[src/rtl/divrc_pkg.sv]
// ---------------------------------------------------------------------------
// divrc_pkg
// Shared types and constants for the division-result reconstructor.
//   - NW   : dividend / reconstruction width (always 2*DW)
//   - DW   : divisor / quotient / remainder width
//   - ERRW : signed error width (NW + 1)
//   - SQW  : squared-error accumulator width
//   - CNTW : sample counter width
//   - state_e  : control FSM states
//   - flags_t  : result flag bundle
//   - capture_flags() : operand-derived flags, computed at accept time
// ---------------------------------------------------------------------------
package divrc_pkg;

    localparam int NW   = 16;
    localparam int DW   = 8;
    localparam int ERRW = 17;
    localparam int SQW  = 40;
    localparam int CNTW = 32;

    typedef enum logic [1:0] {
        IDLE = 2'd0,
        MUL  = 2'd1,
        DONE = 2'd2
    } state_e;

    typedef struct packed {
        logic mismatch;
        logic div_by_zero;
        logic rem_invalid;
        logic q_ovf;
    } flags_t;

    // Flags that depend only on the operands. mismatch is produced later,
    // once the reconstruction is known, so it is left at 0 here.
    function automatic flags_t capture_flags(input logic [NW-1:0] n,
                                             input logic [DW-1:0] d,
                                             input logic [DW-1:0] r);
        flags_t f;
        f             = '0;
        f.div_by_zero = (d == '0);
        f.rem_invalid = (d != '0) && (r >= d);
        // Compare in NW+1 bits so d<<DW cannot wrap.
        f.q_ovf       = ({1'b0, n} >= ({{(NW+1-DW){1'b0}}, d} << DW));
        return f;
    endfunction

endpackage

[src/rtl/divrc_shift_add_mul.sv]
// ---------------------------------------------------------------------------
// divrc_shift_add_mul
// Sequential shift-add multiplier computing q*d + r over exactly DW cycles.
// Ports:
//   clk, rst     : clock, synchronous active-high reset
//   start        : load operands (acc = r, qsh = q, cnt = 0) and begin
//   d, q, r      : operands sampled on start
//   busy         : a multiplication is in progress
//   done         : high during the last step cycle (cnt == DW-1)
//   acc_next     : accumulator value being written this cycle; equals the
//                  final q*d + r while done is high
// ---------------------------------------------------------------------------
module divrc_shift_add_mul
    import divrc_pkg::*;
(
    input  logic          clk,
    input  logic          rst,
    input  logic          start,
    input  logic [DW-1:0] d,
    input  logic [DW-1:0] q,
    input  logic [DW-1:0] r,
    output logic          busy,
    output logic          done,
    output logic [NW-1:0] acc_next
);

    localparam int CW = $clog2(DW);

    logic [NW-1:0] acc_q, acc_d;
    logic [DW-1:0] qsh_q, qsh_d;
    logic [DW-1:0] dsh_q, dsh_d;
    logic [CW-1:0] cnt_q, cnt_d;
    logic          busy_q, busy_d;
    logic [NW-1:0] addend;
    logic          last_step;

    assign addend    = {{(NW-DW){1'b0}}, dsh_q} << cnt_q;
    assign last_step = busy_q && (cnt_q == CW'(DW-1));

    always_comb begin
        acc_d  = acc_q;
        qsh_d  = qsh_q;
        dsh_d  = dsh_q;
        cnt_d  = cnt_q;
        busy_d = busy_q;
        if (start) begin
            acc_d  = {{(NW-DW){1'b0}}, r};
            qsh_d  = q;
            dsh_d  = d;
            cnt_d  = '0;
            busy_d = 1'b1;
        end else if (busy_q) begin
            // Max q*d + r = 65280, so the NW-bit sum never wraps.
            if (qsh_q[0]) begin
                acc_d = acc_q + addend;
            end
            qsh_d = qsh_q >> 1;
            cnt_d = cnt_q + CW'(1);
            // No early exit on q == 0: always DW steps.
            if (last_step) begin
                busy_d = 1'b0;
            end
        end
    end

    always_ff @(posedge clk) begin
        if (rst) begin
            acc_q  <= '0;
            qsh_q  <= '0;
            dsh_q  <= '0;
            cnt_q  <= '0;
            busy_q <= 1'b0;
        end else begin
            acc_q  <= acc_d;
            qsh_q  <= qsh_d;
            dsh_q  <= dsh_d;
            cnt_q  <= cnt_d;
            busy_q <= busy_d;
        end
    end

    assign busy     = busy_q;
    assign done     = last_step;
    assign acc_next = acc_d;

endmodule

[src/rtl/div_result_reconstructor.sv]
// ---------------------------------------------------------------------------
// div_result_reconstructor
// Rebuilds n_rec = q*d + r from a divider's outputs and reports the signed
// error n_rec - n with validity flags, for scoring exact and approximate
// 16/8 dividers.
// Ports:
//   clk, rst                 : clock, synchronous active-high reset
//   in_valid / in_ready      : operand handshake (n, d, q, r)
//   out_valid / out_ready    : result handshake
//   n_rec, err, mismatch     : reconstruction, n_rec - n (17b two's compl.),
//                              err != 0
//   div_by_zero, rem_invalid, q_ovf : operand-derived flags
// Optional build macro DIVRC_SQERR_ACC_EN adds:
//   acc_clr    : clear the accumulators (wins over a coincident handshake)
//   sq_err_sum : saturating sum of err^2 over accepted results
//   sample_cnt : saturating count of accepted results
// Results stay on n_rec/err/flags after returning to IDLE; out_valid is the
// only qualifier.
// ---------------------------------------------------------------------------
module div_result_reconstructor
    import divrc_pkg::*;
(
    input  logic            clk,
    input  logic            rst,
    input  logic            in_valid,
    output logic            in_ready,
    input  logic [NW-1:0]   n,
    input  logic [DW-1:0]   d,
    input  logic [DW-1:0]   q,
    input  logic [DW-1:0]   r,
    output logic            out_valid,
    input  logic            out_ready,
    output logic [NW-1:0]   n_rec,
    output logic [ERRW-1:0] err,
`ifdef DIVRC_SQERR_ACC_EN
    input  logic            acc_clr,
    output logic [SQW-1:0]  sq_err_sum,
    output logic [CNTW-1:0] sample_cnt,
`endif
    output logic            mismatch,
    output logic            div_by_zero,
    output logic            rem_invalid,
    output logic            q_ovf
);

    state_e          state_q, state_d;
    logic [NW-1:0]   n_q, n_d;
    flags_t          flags_q, flags_d;
    logic [NW-1:0]   n_rec_q, n_rec_d;
    logic [ERRW-1:0] err_q, err_d;
    logic [ERRW-1:0] err_next;
    logic            start;
    logic            mul_busy;
    logic            mul_done;
    logic [NW-1:0]   acc_next;

    divrc_shift_add_mul u_mul (
        .clk      (clk),
        .rst      (rst),
        .start    (start),
        .d        (d),
        .q        (q),
        .r        (r),
        .busy     (mul_busy),
        .done     (mul_done),
        .acc_next (acc_next)
    );

    // Both operands zero-extended into ERRW bits, so the difference is a
    // correct two's complement value.
    assign err_next = ERRW'(acc_next) - ERRW'(n_q);

    always_comb begin
        state_d = state_q;
        n_d     = n_q;
        flags_d = flags_q;
        n_rec_d = n_rec_q;
        err_d   = err_q;
        start   = 1'b0;
        case (state_q)
            IDLE: begin
                if (in_valid) begin
                    start            = 1'b1;
                    n_d              = n;
                    flags_d          = capture_flags(n, d, r);
                    flags_d.mismatch = flags_q.mismatch;
                    state_d          = MUL;
                end
            end
            MUL: begin
                if (mul_done) begin
                    n_rec_d          = acc_next;
                    err_d            = err_next;
                    flags_d.mismatch = (err_next != '0);
                    state_d          = DONE;
                end
            end
            DONE: begin
                if (out_ready) begin
                    state_d = IDLE;
                end
            end
            default: state_d = IDLE;
        endcase
    end

    always_ff @(posedge clk) begin
        if (rst) begin
            state_q <= IDLE;
            n_q     <= '0;
            flags_q <= '0;
            n_rec_q <= '0;
            err_q   <= '0;
        end else begin
            state_q <= state_d;
            n_q     <= n_d;
            flags_q <= flags_d;
            n_rec_q <= n_rec_d;
            err_q   <= err_d;
        end
    end

    assign in_ready    = (state_q == IDLE);
    assign out_valid   = (state_q == DONE);
    assign n_rec       = n_rec_q;
    assign err         = err_q;
    assign mismatch    = flags_q.mismatch;
    assign div_by_zero = flags_q.div_by_zero;
    assign rem_invalid = flags_q.rem_invalid;
    assign q_ovf       = flags_q.q_ovf;

`ifdef DIVRC_SQERR_ACC_EN
    logic [SQW-1:0]    sq_sum_q, sq_sum_d;
    logic [CNTW-1:0]   smp_cnt_q, smp_cnt_d;
    logic [ERRW-1:0]   err_abs;
    logic [2*ERRW-1:0] sq_term;
    logic [SQW:0]      sq_sum_ext;
    logic              hs;

    assign hs         = out_valid && out_ready;
    assign err_abs    = err_q[ERRW-1] ? (~err_q + ERRW'(1)) : err_q;
    assign sq_term    = {{ERRW{1'b0}}, err_abs} * {{ERRW{1'b0}}, err_abs};
    assign sq_sum_ext = {1'b0, sq_sum_q} + {{(SQW+1-2*ERRW){1'b0}}, sq_term};

    always_comb begin
        sq_sum_d  = sq_sum_q;
        smp_cnt_d = smp_cnt_q;
        if (acc_clr) begin
            sq_sum_d  = '0;
            smp_cnt_d = '0;
        end else if (hs) begin
            sq_sum_d  = sq_sum_ext[SQW] ? '1 : sq_sum_ext[SQW-1:0];
            smp_cnt_d = (smp_cnt_q == '1) ? smp_cnt_q : smp_cnt_q + CNTW'(1);
        end
    end

    always_ff @(posedge clk) begin
        if (rst) begin
            sq_sum_q  <= '0;
            smp_cnt_q <= '0;
        end else begin
            sq_sum_q  <= sq_sum_d;
            smp_cnt_q <= smp_cnt_d;
        end
    end

    assign sq_err_sum = sq_sum_q;
    assign sample_cnt = smp_cnt_q;
`endif

endmodule

[config.mk]
export PLATFORM = asap7
export DESIGN_NAME = div_result_reconstructor
export DESIGN_NICKNAME = d
export VERILOG_FILES = /design/src/rtl/divrc_pkg.sv /design/src/rtl/divrc_shift_add_mul.sv /design/src/rtl/div_result_reconstructor.sv
export SDC_FILE = /design/constraint.sdc
export NUM_CORES = 1
export LEC_CHECK = 0
export BUFFER_PORTS_ARGS = -buffer_cell BUFx2_ASAP7_75t_R
export CAP_MARGIN = 0
export CORE_ASPECT_RATIO = 0.7
export CORE_MARGIN = 1
export CORE_UTILIZATION = 40
export CORNER = WC
export CTS_BUF_LIST = BUFx4_ASAP7_75t_R BUFx8_ASAP7_75t_R
export DETAILED_ROUTE_END_ITERATION = 7
export GPL_TIMING_DRIVEN = 1
export SLEW_MARGIN = 20
export SYNTH_ARGS = -nofsm -noshare
export SYNTH_HDL_FRONTEND = slang
export SYNTH_SLANG_ARGS = --single-unit
export TNS_END_PERCENT = 30
[constraint.sdc]
# times in ps, capacitances in fF
create_clock -name clk -period 2370 [get_ports clk]
set_input_delay 237 -clock clk [delete_from_list [all_inputs] [get_ports clk]]
set_output_delay 237 -clock clk [all_outputs]
set_load 2 [all_outputs]
### Word level (Yosys, flattened, before mapping)

Cells that the tools add are included.

* input bits: 44
* register bits: 91

* add/sub/neg operators: 3
* multiplexer cells: 16
* reduce and logical (&&, ||, !) cells: 12
* $lt $le $gt $ge: 2
* shift-type cells: 1
* equal/unequal tests: 6
* bitwise operators: 1

Operators by type and width (number)
* 16-bit two-way mux: 3
* 17-bit nonzero test: 1
* 16-bit by 16-bit subtractor with 17-bit output: 1
* 16-bit adder: 1
* 16-bit >= comparator: 1
* 8-bit two-way mux: 2
* 8-bit by 3-bit << shifter with 16-bit output: 1
* 8-bit >= comparator: 1
* 8-bit zero test: 1
* 8-bit nonzero test: 1
* 1-bit two-way mux: 6
* 2-bit two-way mux: 3
* 2-bit case mux with 3 select lines: 1
* 3-bit AND reduction: 2
* 2-bit != test, second input constant: 2
* 2-bit AND reduction: 2
* 3-bit by 1-bit adder with 3-bit output, second input constant: 1
* 3-bit equality test, second input constant: 1
* 2-bit by 1-bit equality test with 1-bit output, second input constant: 1
* 2-bit equality test, second input constant: 1
* 1-bit logical AND: 2
* 2-bit zero test: 1
* 2-bit by 1-bit != test with 1-bit output, second input constant: 1
* 1-bit case mux with 2 select lines: 1
* other kinds (3): 3

### Logic depth before layout (Yosys ltp)

Gate-level depths: netlist of the first run.

* word-level depth: 9
* gate-level depth with buffers: 22

### Hierarchy

Synthesis of the first run repeated with hierarchy kept, for this count alone.

* cells, all modules: 888
* area, all modules: 105.865 µm²

Modules (own cells, without submodules)
* div_result_reconstructor: cells an instance 445, seq. area each 16.038 µm², instances 1, area an instance 53.654 µm²
* divrc_shift_add_mul: cells an instance 443, seq. area each 10.498 µm², instances 1, area an instance 52.211 µm²

### Worst setup path before layout of the first run

Ideal clock, no wire load.

* kind: input -> register
* start: input port in_valid
* end: register flags_q (netlist bit mismatch)
* cell stages on the path: 20
* buffers on the path: 2
* setup slack: 1250.9 ps
* data arrival time: 1090.3 ps
* required time: 2341.2 ps
* cell sequence: AND3x1 -> BUFx2 -> BUFx2 -> AND2x2 -> AO21x1 -> NOR2x1 -> FAx1 -> FAx1 -> FAx1 -> MAJx2 -> OAI21x1 -> MAJx2 -> OA31x2 -> AOI221x1 -> OA31x2 -> MAJx2 -> MAJx2 -> XNOR2x2 -> NAND3x1 -> OA31x2

* word-level cells in the longest chain between the ends: 7

Ends and longest elaborated chain
* start: declaration: line div_result_reconstructor.sv:25 `input logic in_valid,`
* 1-bit two-way mux: line div_result_reconstructor.sv:82 `if (in_valid) begin`
* 1-bit two-way mux: line div_result_reconstructor.sv:80 `case (state_q)`
* 16-bit two-way mux: line divrc_shift_add_mul.sv:46 `if (start) begin`
* 16-bit by 16-bit subtractor with 17-bit output: line div_result_reconstructor.sv:71 `assign err_next = ERRW'(acc_next) - ERRW'(n_q);`
* 17-bit nonzero test: line div_result_reconstructor.sv:94 `flags_d.mismatch = (err_next != '0);`
* 1-bit two-way mux: line div_result_reconstructor.sv:91 `if (mul_done) begin`
* 1-bit case mux with 2 select lines: line div_result_reconstructor.sv:80
* end signal: assignment: line div_result_reconstructor.sv:117 `flags_q <= flags_d;`
* end: declaration: line div_result_reconstructor.sv:48 `flags_t flags_q, flags_d;`

Every way passes these cells. The select of a mux whose other input is x is not followed.
A chain may end at the register's enable or synchronous reset.

### Final worst setup path of the first run

* start: register u_mul.cnt_q[1]
* end: register flags_q (netlist bit mismatch)

* word-level cells in the longest chain between the ends: 9
* elaborated cells on any way between the ends: 12
* classes of those cells: 2 x add/sub; 1 x eq/ne; 1 x shift; 5 x mux; 3 x reduce/logical

Ends and longest elaborated chain
* start: declaration: line divrc_shift_add_mul.sv:32 `logic [CW-1:0] cnt_q, cnt_d;`
* start signal: assignment: line divrc_shift_add_mul.sv:77 `cnt_q <= cnt_d;`
* 8-bit by 3-bit << shifter with 16-bit output: line divrc_shift_add_mul.sv:37 `assign addend = {{(NW-DW){1'b0}}, dsh_q} << cnt_q;`
* 16-bit adder: line divrc_shift_add_mul.sv:55 `acc_d = acc_q + addend;`
* 16-bit two-way mux: line divrc_shift_add_mul.sv:54 `if (qsh_q[0]) begin`
* 16-bit two-way mux: line divrc_shift_add_mul.sv:52 `end else if (busy_q) begin`
* 16-bit two-way mux: line divrc_shift_add_mul.sv:46
* 16-bit by 16-bit subtractor with 17-bit output: line div_result_reconstructor.sv:71
* 17-bit nonzero test: line div_result_reconstructor.sv:94
* 1-bit two-way mux: line div_result_reconstructor.sv:91
* 1-bit case mux with 2 select lines: line div_result_reconstructor.sv:80

Parallel ways exist; a longest one is shown, timed or not. The select of a mux whose other input is x is not followed.

==> metrics, run 1 <==
status complete, no violations; commonest cells after routing, fill and taps aside 93 x BUFx2, 91 x DFFHQNx1, 88 x OA211x2, 87 x INVx1, 81 x NAND2x1; I/O pin cnt 83; Logic pwr share 0.346; die height around 16 um; critical path's top delay family compound AO/OA/AOI/OAI gates; Crit Path Max Fanout 31; core area approximately 270 um2; Critical R2R Launch u_mul.cnt_q[1]; CP Data Arrival Time between 1000 and 1500 ps; fin crit share 0.514; Power Internal between 60 and 70 uW; cells on worst reg2reg path 21; Via Count 8,238; Final setup viols 0; Clk Tree Root Cell BUFx4; top achievable clock speed between 800 and 900 MHz; DP Area roughly 110 um2; Clk pwr share 0.231; largest net degree at the start of global routing 48; Psw 30.1 uW; Reg2Reg Setup Slack around 1200 ps; routed len/inst between 2 and 3 um; YS warnings 1; CTS Buf Count 9; cts repair resizes 0; post-synth top area share 0.241; sequential power share 0.424; Hold WC Path Type reg -> reg; min setup slack post-route ~1200 ps; Routed WL 2630 um; Buf/Inv on CP 2; Hold Buf Count CTS 0; Pwr Total 93.8 uW; postcts setup bufs 0; Total GRT Usage 0.0916; Layout Nets 960; Seq/Total Area, Yosys 0.241; CTS tree done; most common cell after layout, fill and taps aside BUFx2; Initial Util 0.405; pwr dens 829 nW/um2; Final TNS setup 0 ps; Largest stage delay, worst path 107 ps; Worst Hold End div_by_zero; Synth Register Bits 91; CTS max path bufs 2; Via density roughly 8.1; worst vdd ir roughly 280 uV; Cells after Synth 919; first-pass GRT wire length 3950 um; hold path start div_by_zero; share of layout cells above drive strength 1 0.447; switch share 0.320; DR iter-0 viols between 200 and 250; Slew headroom 0.294; final hold slack roughly 86 ps; Setup CP Type reg -> reg; post-synthesis cell type count 42; Hold Crit Depth 1; Mapped Area roughly 110 um2; DP Worst Slack 1159 ps; Final Hold Vio Count 0; clk_skew slightly above 8 ps; clk sinks 91; RSZ-0062 raised after global routing false; Reg clk slew, reported paths between 40 and 50 ps; leakage power between 1000 and 1500 nW; drt pass-1 iters 4; GRT overflow 0; Post-Syn Nets a little under 1,000; CP cell instances BUFx2, INVx1, AO211x2, AOI21x1, XNOR2x2, AND2x2, XNOR2x2, AO21x1, FAx1, FAx1, AO32x1, OAI21x1, MAJx2, OA31x2, AOI221x1, OA31x2, MAJx2, MAJx2, XNOR2x2, NAND3x1, OA31x2; Critical Path Slowest Stage Cell INVx1; num rows 51; Syn-to-layout area delta 2.72%; # port buffers 82; Final Cell Area ~110 um2; Worst Setup End Kind flip-flop; cell taking the most area after synthesis DFFHQNx1; Remaining DRCs 0; antenna cells 0; Clk Latency, worst-skew pair 100 ps; Mean Syn Cell Area ~0.12 um2; die footprint approximately 350 um2; vias in the first global route slightly above 7,000; top cells by area, synth DFFHQNx1 24%, OA211x2 9.3%, BUFx2 6.5%, NAND2x1 6.4%, XNOR2x2 4.5%; H-Tree Depth 3; Routed Antenna Nets 0; Slew Limit Fails 0; Worst setup SP type flip-flop; Die Span X roughly 22 um; final worst path period need roughly 1200 ps; worst r2r dst mismatch; Detailed Place HPWL ~2000 um; Critical Path RT around 2400 ps; total of max-cap violations 0; Least-Margin Pin Slew around 230 ps; routability cong. roughly 0.58
how the worst max path moves through the flow:
| stage | start | to | slack, ps | cells after the start |
|---|---|---|---|---|
| floorplan | in_valid | mismatch | 1251 | 20 |
| detailed placement | u_mul.cnt_q[1] | mismatch | 1159 | 21 |
| finish | u_mul.cnt_q[1] | mismatch | 1151 | 21 |
| global placement | in_valid | mismatch | 1176 | 19 |
| global route | u_mul.cnt_q[1] | mismatch | 1107 | 21 |
| CTS | u_mul.cnt_q[1] | mismatch | 1154 | 21 |
cell families after synthesis:
kind of cell,share of synthesized area
AND/OR/NAND/NOR,0.236
AO/OA/AOI/OAI,0.308
flip-flops,0.241
XOR/XNOR,0.0628
adder cells (fa/ha/maj),0.0401
buffers and inverters,0.112
layer usage:
metal / vias up / routed length [um] / GRT usage
M7: - / 0 / 0
M6: 0 / 0 / 0
M5: 0 / 66 / 0.0190
M4: 69 / 254 / 0.0300
M3: 465 / 1140 / 0.163
M2: 4554 / 1160 / 0.235
M1: 3150 / - / -
synthesized netlist by cell type (all sizes together):
cell and number:
OA21 31, OR2 26, XNOR2 33, NAND3 3
OAI22 3, AOI22 3, NOR3 3, DFFHQN 91
MAJ 29, OA31 8, FA 3, AND2 53
OR3 30, OAI21 9, OA211 88, AO211 17
NOR2 28, AO32 3, BUF 110, AND4 17
OR4 15, AOI21 20, AO22 5, NAND2 81
AO33 1, AOI211 6, XOR2 10, OA221 1
AO31 3, AND3 27, AOI221 5, AO221 12
INV 89, AND5 3, AO21 53
power groups by stage:
| stage | registers (mW) | logic (mW) | clock network [mW] |
|---|---|---|---|
| after floorplan | 0.0405 | 0.0297 | 0 |
| after global placement | 0.0413 | 0.0323 | 0 |
| after detailed placement | 0.0413 | 0.0323 | 0 |
| after CTS | 0.0398 | 0.0324 | 0.0219 |
| after global routing | 0.0399 | 0.0339 | 0.0229 |
| final | 0.0397 | 0.0324 | 0.0217 |
stage by stage:
step	util	instances
2_1_floorplan	-	919
3_3_place_gp	0.410	1004
3_5_place_dp	0.410	1004
4_1_cts	0.416	1019
5_1_grt	0.416	1019
6_report	0.416	1019
flip-flops by register name, indices dropped and copies added (netlist names):
signal	flops
mismatch	1
state_q	2
u_mul.acc_q	16
n_rec	16
rem_invalid	1
div_by_zero	1
u_mul.busy	1
q_ovf	1
u_mul.cnt_q	3
u_mul.qsh_q	8
u_mul.dsh_q	8
n_q	16
err	17
cell type report:
| cell class | instances | area (um2) |
|---|---|---|
| fill | 1391 | 159 |
| sequential | 91 | 26.5 |
| clock buffer | 12 | 1.44 |
| inverter | 89 | 3.92 |
| tap | 102 | 2.97 |
| multi-input combinational | 629 | 71.3 |
| timing repair buffer | 93 | 6.78 |
| clock inverter | 3 | 0.262 |
Note: power is estimated with default switching activity, not from simulation.
==> run 2, diff against run 1 <==
Settings changed: ABC_AREA from default to 1.
Clock period 2370 ps to 1125 ps, I/O delays scaled along.
==> run 2 against run 1 <==
Effect of this change:
- cell count is 20% higher
- first-iteration DRC count is 24% lower
- area after synthesis is 8.5% higher
- global-route usage is 0.39 points higher
- clock power is 120% higher
- setup slack worse by 1100 ps
- sequential power is 110% higher
- via count is 11% higher
- critical path type unchanged
==> metrics, run 2 <==
status complete, no violations; CTS Buf Count 9; Cells after Synth approximately 1,100; first-pass GRT wire length 4400 um; clk_skew a little under 8 ps; H-Tree Depth 3; total of max-cap violations 0; Critical R2R Launch u_mul.cnt_q[0]; Worst Hold End n_q[0]; Syn-to-layout area delta 5.94%; M3 routed wirelength approximately 1100 um; DP Worst Slack approximately 100 ps; leakage power around 1600 nW; Detailed Place HPWL 2330 um; post-synthesis cell type count 38; postcts setup bufs 0; Reg clk slew, reported paths ~45 ps; CTS tree done; # port buffers 82; top cells by area, synth DFFHQNx1 22%, AOI21x1 13%, OAI21x1 9.8%, OA21x2 8.4%, INVx1 6.5%; Post-synth top flop DFFHQNx1; routability cong. 0.603; CTS max path bufs 2; Layout Nets 1,156; Routed WL approximately 2900 um; antenna cells 0; Seq/Total Area, Yosys 0.222; Total GRT Usage 0.0955; Pwr Total 216 uW; clk sinks between 90 and 100; cells on worst reg2reg path 21; Die Span X 22.7 um; die footprint roughly 370 um2; Synth async-reset ratio 0; DP Area around 120 um2; num rows between 50 and 60; Hold WC Path Type in -> reg; Slew Limit Fails 0; CP Data Arrival Time about 1100 ps; Remaining DRCs 0; worst vdd ir about 640 uV; Routed Antenna Nets 0; hold path start n[0]; commonest cells after routing, fill and taps aside 175 x INVx1, 130 x AOI21x1, 100 x OAI21x1, 98 x OA21x2, 91 x BUFx2; drt pass-1 iters 4; Final Cell Area 127 um2; Clk Latency, worst-skew pair 103 ps; Reg2Reg Setup Slack about 80 ps; min setup slack post-route roughly 80 ps; Hold Crit Depth 2; Mapped Area ~120 um2; Mean Syn Cell Area approximately 0.11 um2; final worst path period need approximately 1000 ps; Setup CP Type reg -> reg; Via Count between 9,000 and 10,000; RSZ-0062 raised after global routing false; Worst Setup End Kind flip-flop; max reg flops 17; Hold Buf Count CTS 0; Least-Margin Pin Slew around 230 ps; post-synth top area share 0.222; DR WL M4 342 um; pwr dens between 1500 and 2000 nW/um2; core area between 200 and 300 um2; Via density between 7 and 8; Final setup viols 0; Final Hold Vio Count 0; Worst Setup SP u_mul.cnt_q[0]; final non-filler cell total 1,220; DR iter-0 viols approximately 190; most frequent cell after synthesis INVx1; share of layout cells above drive strength 1 0.292; Final TNS setup 0 ps; fin crit share 0.929; list of most frequent post-synthesis cells 178 x INVx1, 130 x AOI21x1, 100 x OAI21x1; cts repair resizes 0; cell taking the most area after synthesis DFFHQNx1; fillers between 1,500 and 2,000; most common cell after layout, fill and taps aside INVx1; Slew headroom 0.269; I/O pin cnt 83; Post-Syn Nets around 1,100; Crit Path Max Fanout 27; Worst setup SP type flip-flop; top achievable clock speed roughly 960 MHz; Inst Count DP 1,204; final hold slack 39.7 ps; worst r2r dst mismatch; M2 Wirelength approximately 1400 um; YS warnings 1; largest net degree at the start of global routing between 40 and 50; Initial Util 0.405; Synth Register Bits 91; post-layout util 0.429; GRT overflow 0; vias in the first global route ~8,000; die height roughly 16 um; Critical Path RT between 1000 and 1500 ps; Clk Tree Root Cell BUFx4; routed len/inst 2.35 um
## run 2: cell types whose count changed in the layout (fill, tap and decap cells not counted), sizes merged, moves of 25 or more
| cell | delta |
|---|---|
| OA21 | +67 |
| OA211 | -83 |
| AND2 | -25 |
| OAI21 | +91 |
| XNOR2 | -31 |
| INV | +94 |
| NOR2 | +70 |
| AOI21 | +110 |
## run 2: power breakdown
group	internal (mW)	switching [mW]	total, mW
clock network	0.0189	0.0278	0.0468
registers	0.0791	0.00410	0.0835
logic	0.0333	0.0511	0.0857
## run 2: worst max path at each step
stage | slack [ps] | cells after the start | endpoint
final | 80 | 21 | mismatch
after global routing | 39 | 23 | mismatch
after CTS | 91 | 22 | mismatch
after detailed placement | 100 | 22 | mismatch
after global placement | 105 | 22 | mismatch
after floorplan | 234 | 22 | mismatch
## run 2: cells by family (layout without fill, tap and decap cells)
kind of cell / after synthesis / after routing / synth area share
compound gates: 393 / 393 / 0.361
simple gates: 294 / 294 / 0.252
buf+inv: 237 / 294 / 0.111
flops: 91 / 91 / 0.222
xor+xnor: 29 / 29 / 0.0389
fa+ha+maj: 13 / 13 / 0.0161
## run 2: critical path, cell delays in order, from the launching register on
cell and delay [ps]:
DFFHQNx2 141, BUFx3 108, NOR2x1 63, OAI21x1 42
AOI21x1 43, XOR2x2 82, NAND2x1 20, OAI21x1 47
AOI21x1 40, OAI21x1 45, AND2x2 44, OAI21x1 41
XOR2x2 74, NOR2x1 30, NAND2x1 26, INVx1 22
OAI21x1 19, AOI21x1 21, NOR2x1 27, NAND2x1 28
NOR3x1 25, AOI21x1 19
## run 2: final cells by class
class	instances	area, um2	share of cell area
multi-input combinational	729	79.8	0.630
tap	106	3.09	0.0244
clock buffer	12	1.37	0.0108
clock inverter	4	0.598	0.00472
sequential	91	26.6	0.210
inverter	183	8.24	0.0650
timing repair buffer	95	6.98	0.0551
## run 2: routing by layer
metal	global-route usage	share of wire	vias up
M7	0	0	-
M6	0	0	0
M5	0.0127	0.016	0
M4	0.0400	0.12	54
M3	0.144	0.38	524
M2	0.273	0.48	5010
M1	-	-	3533
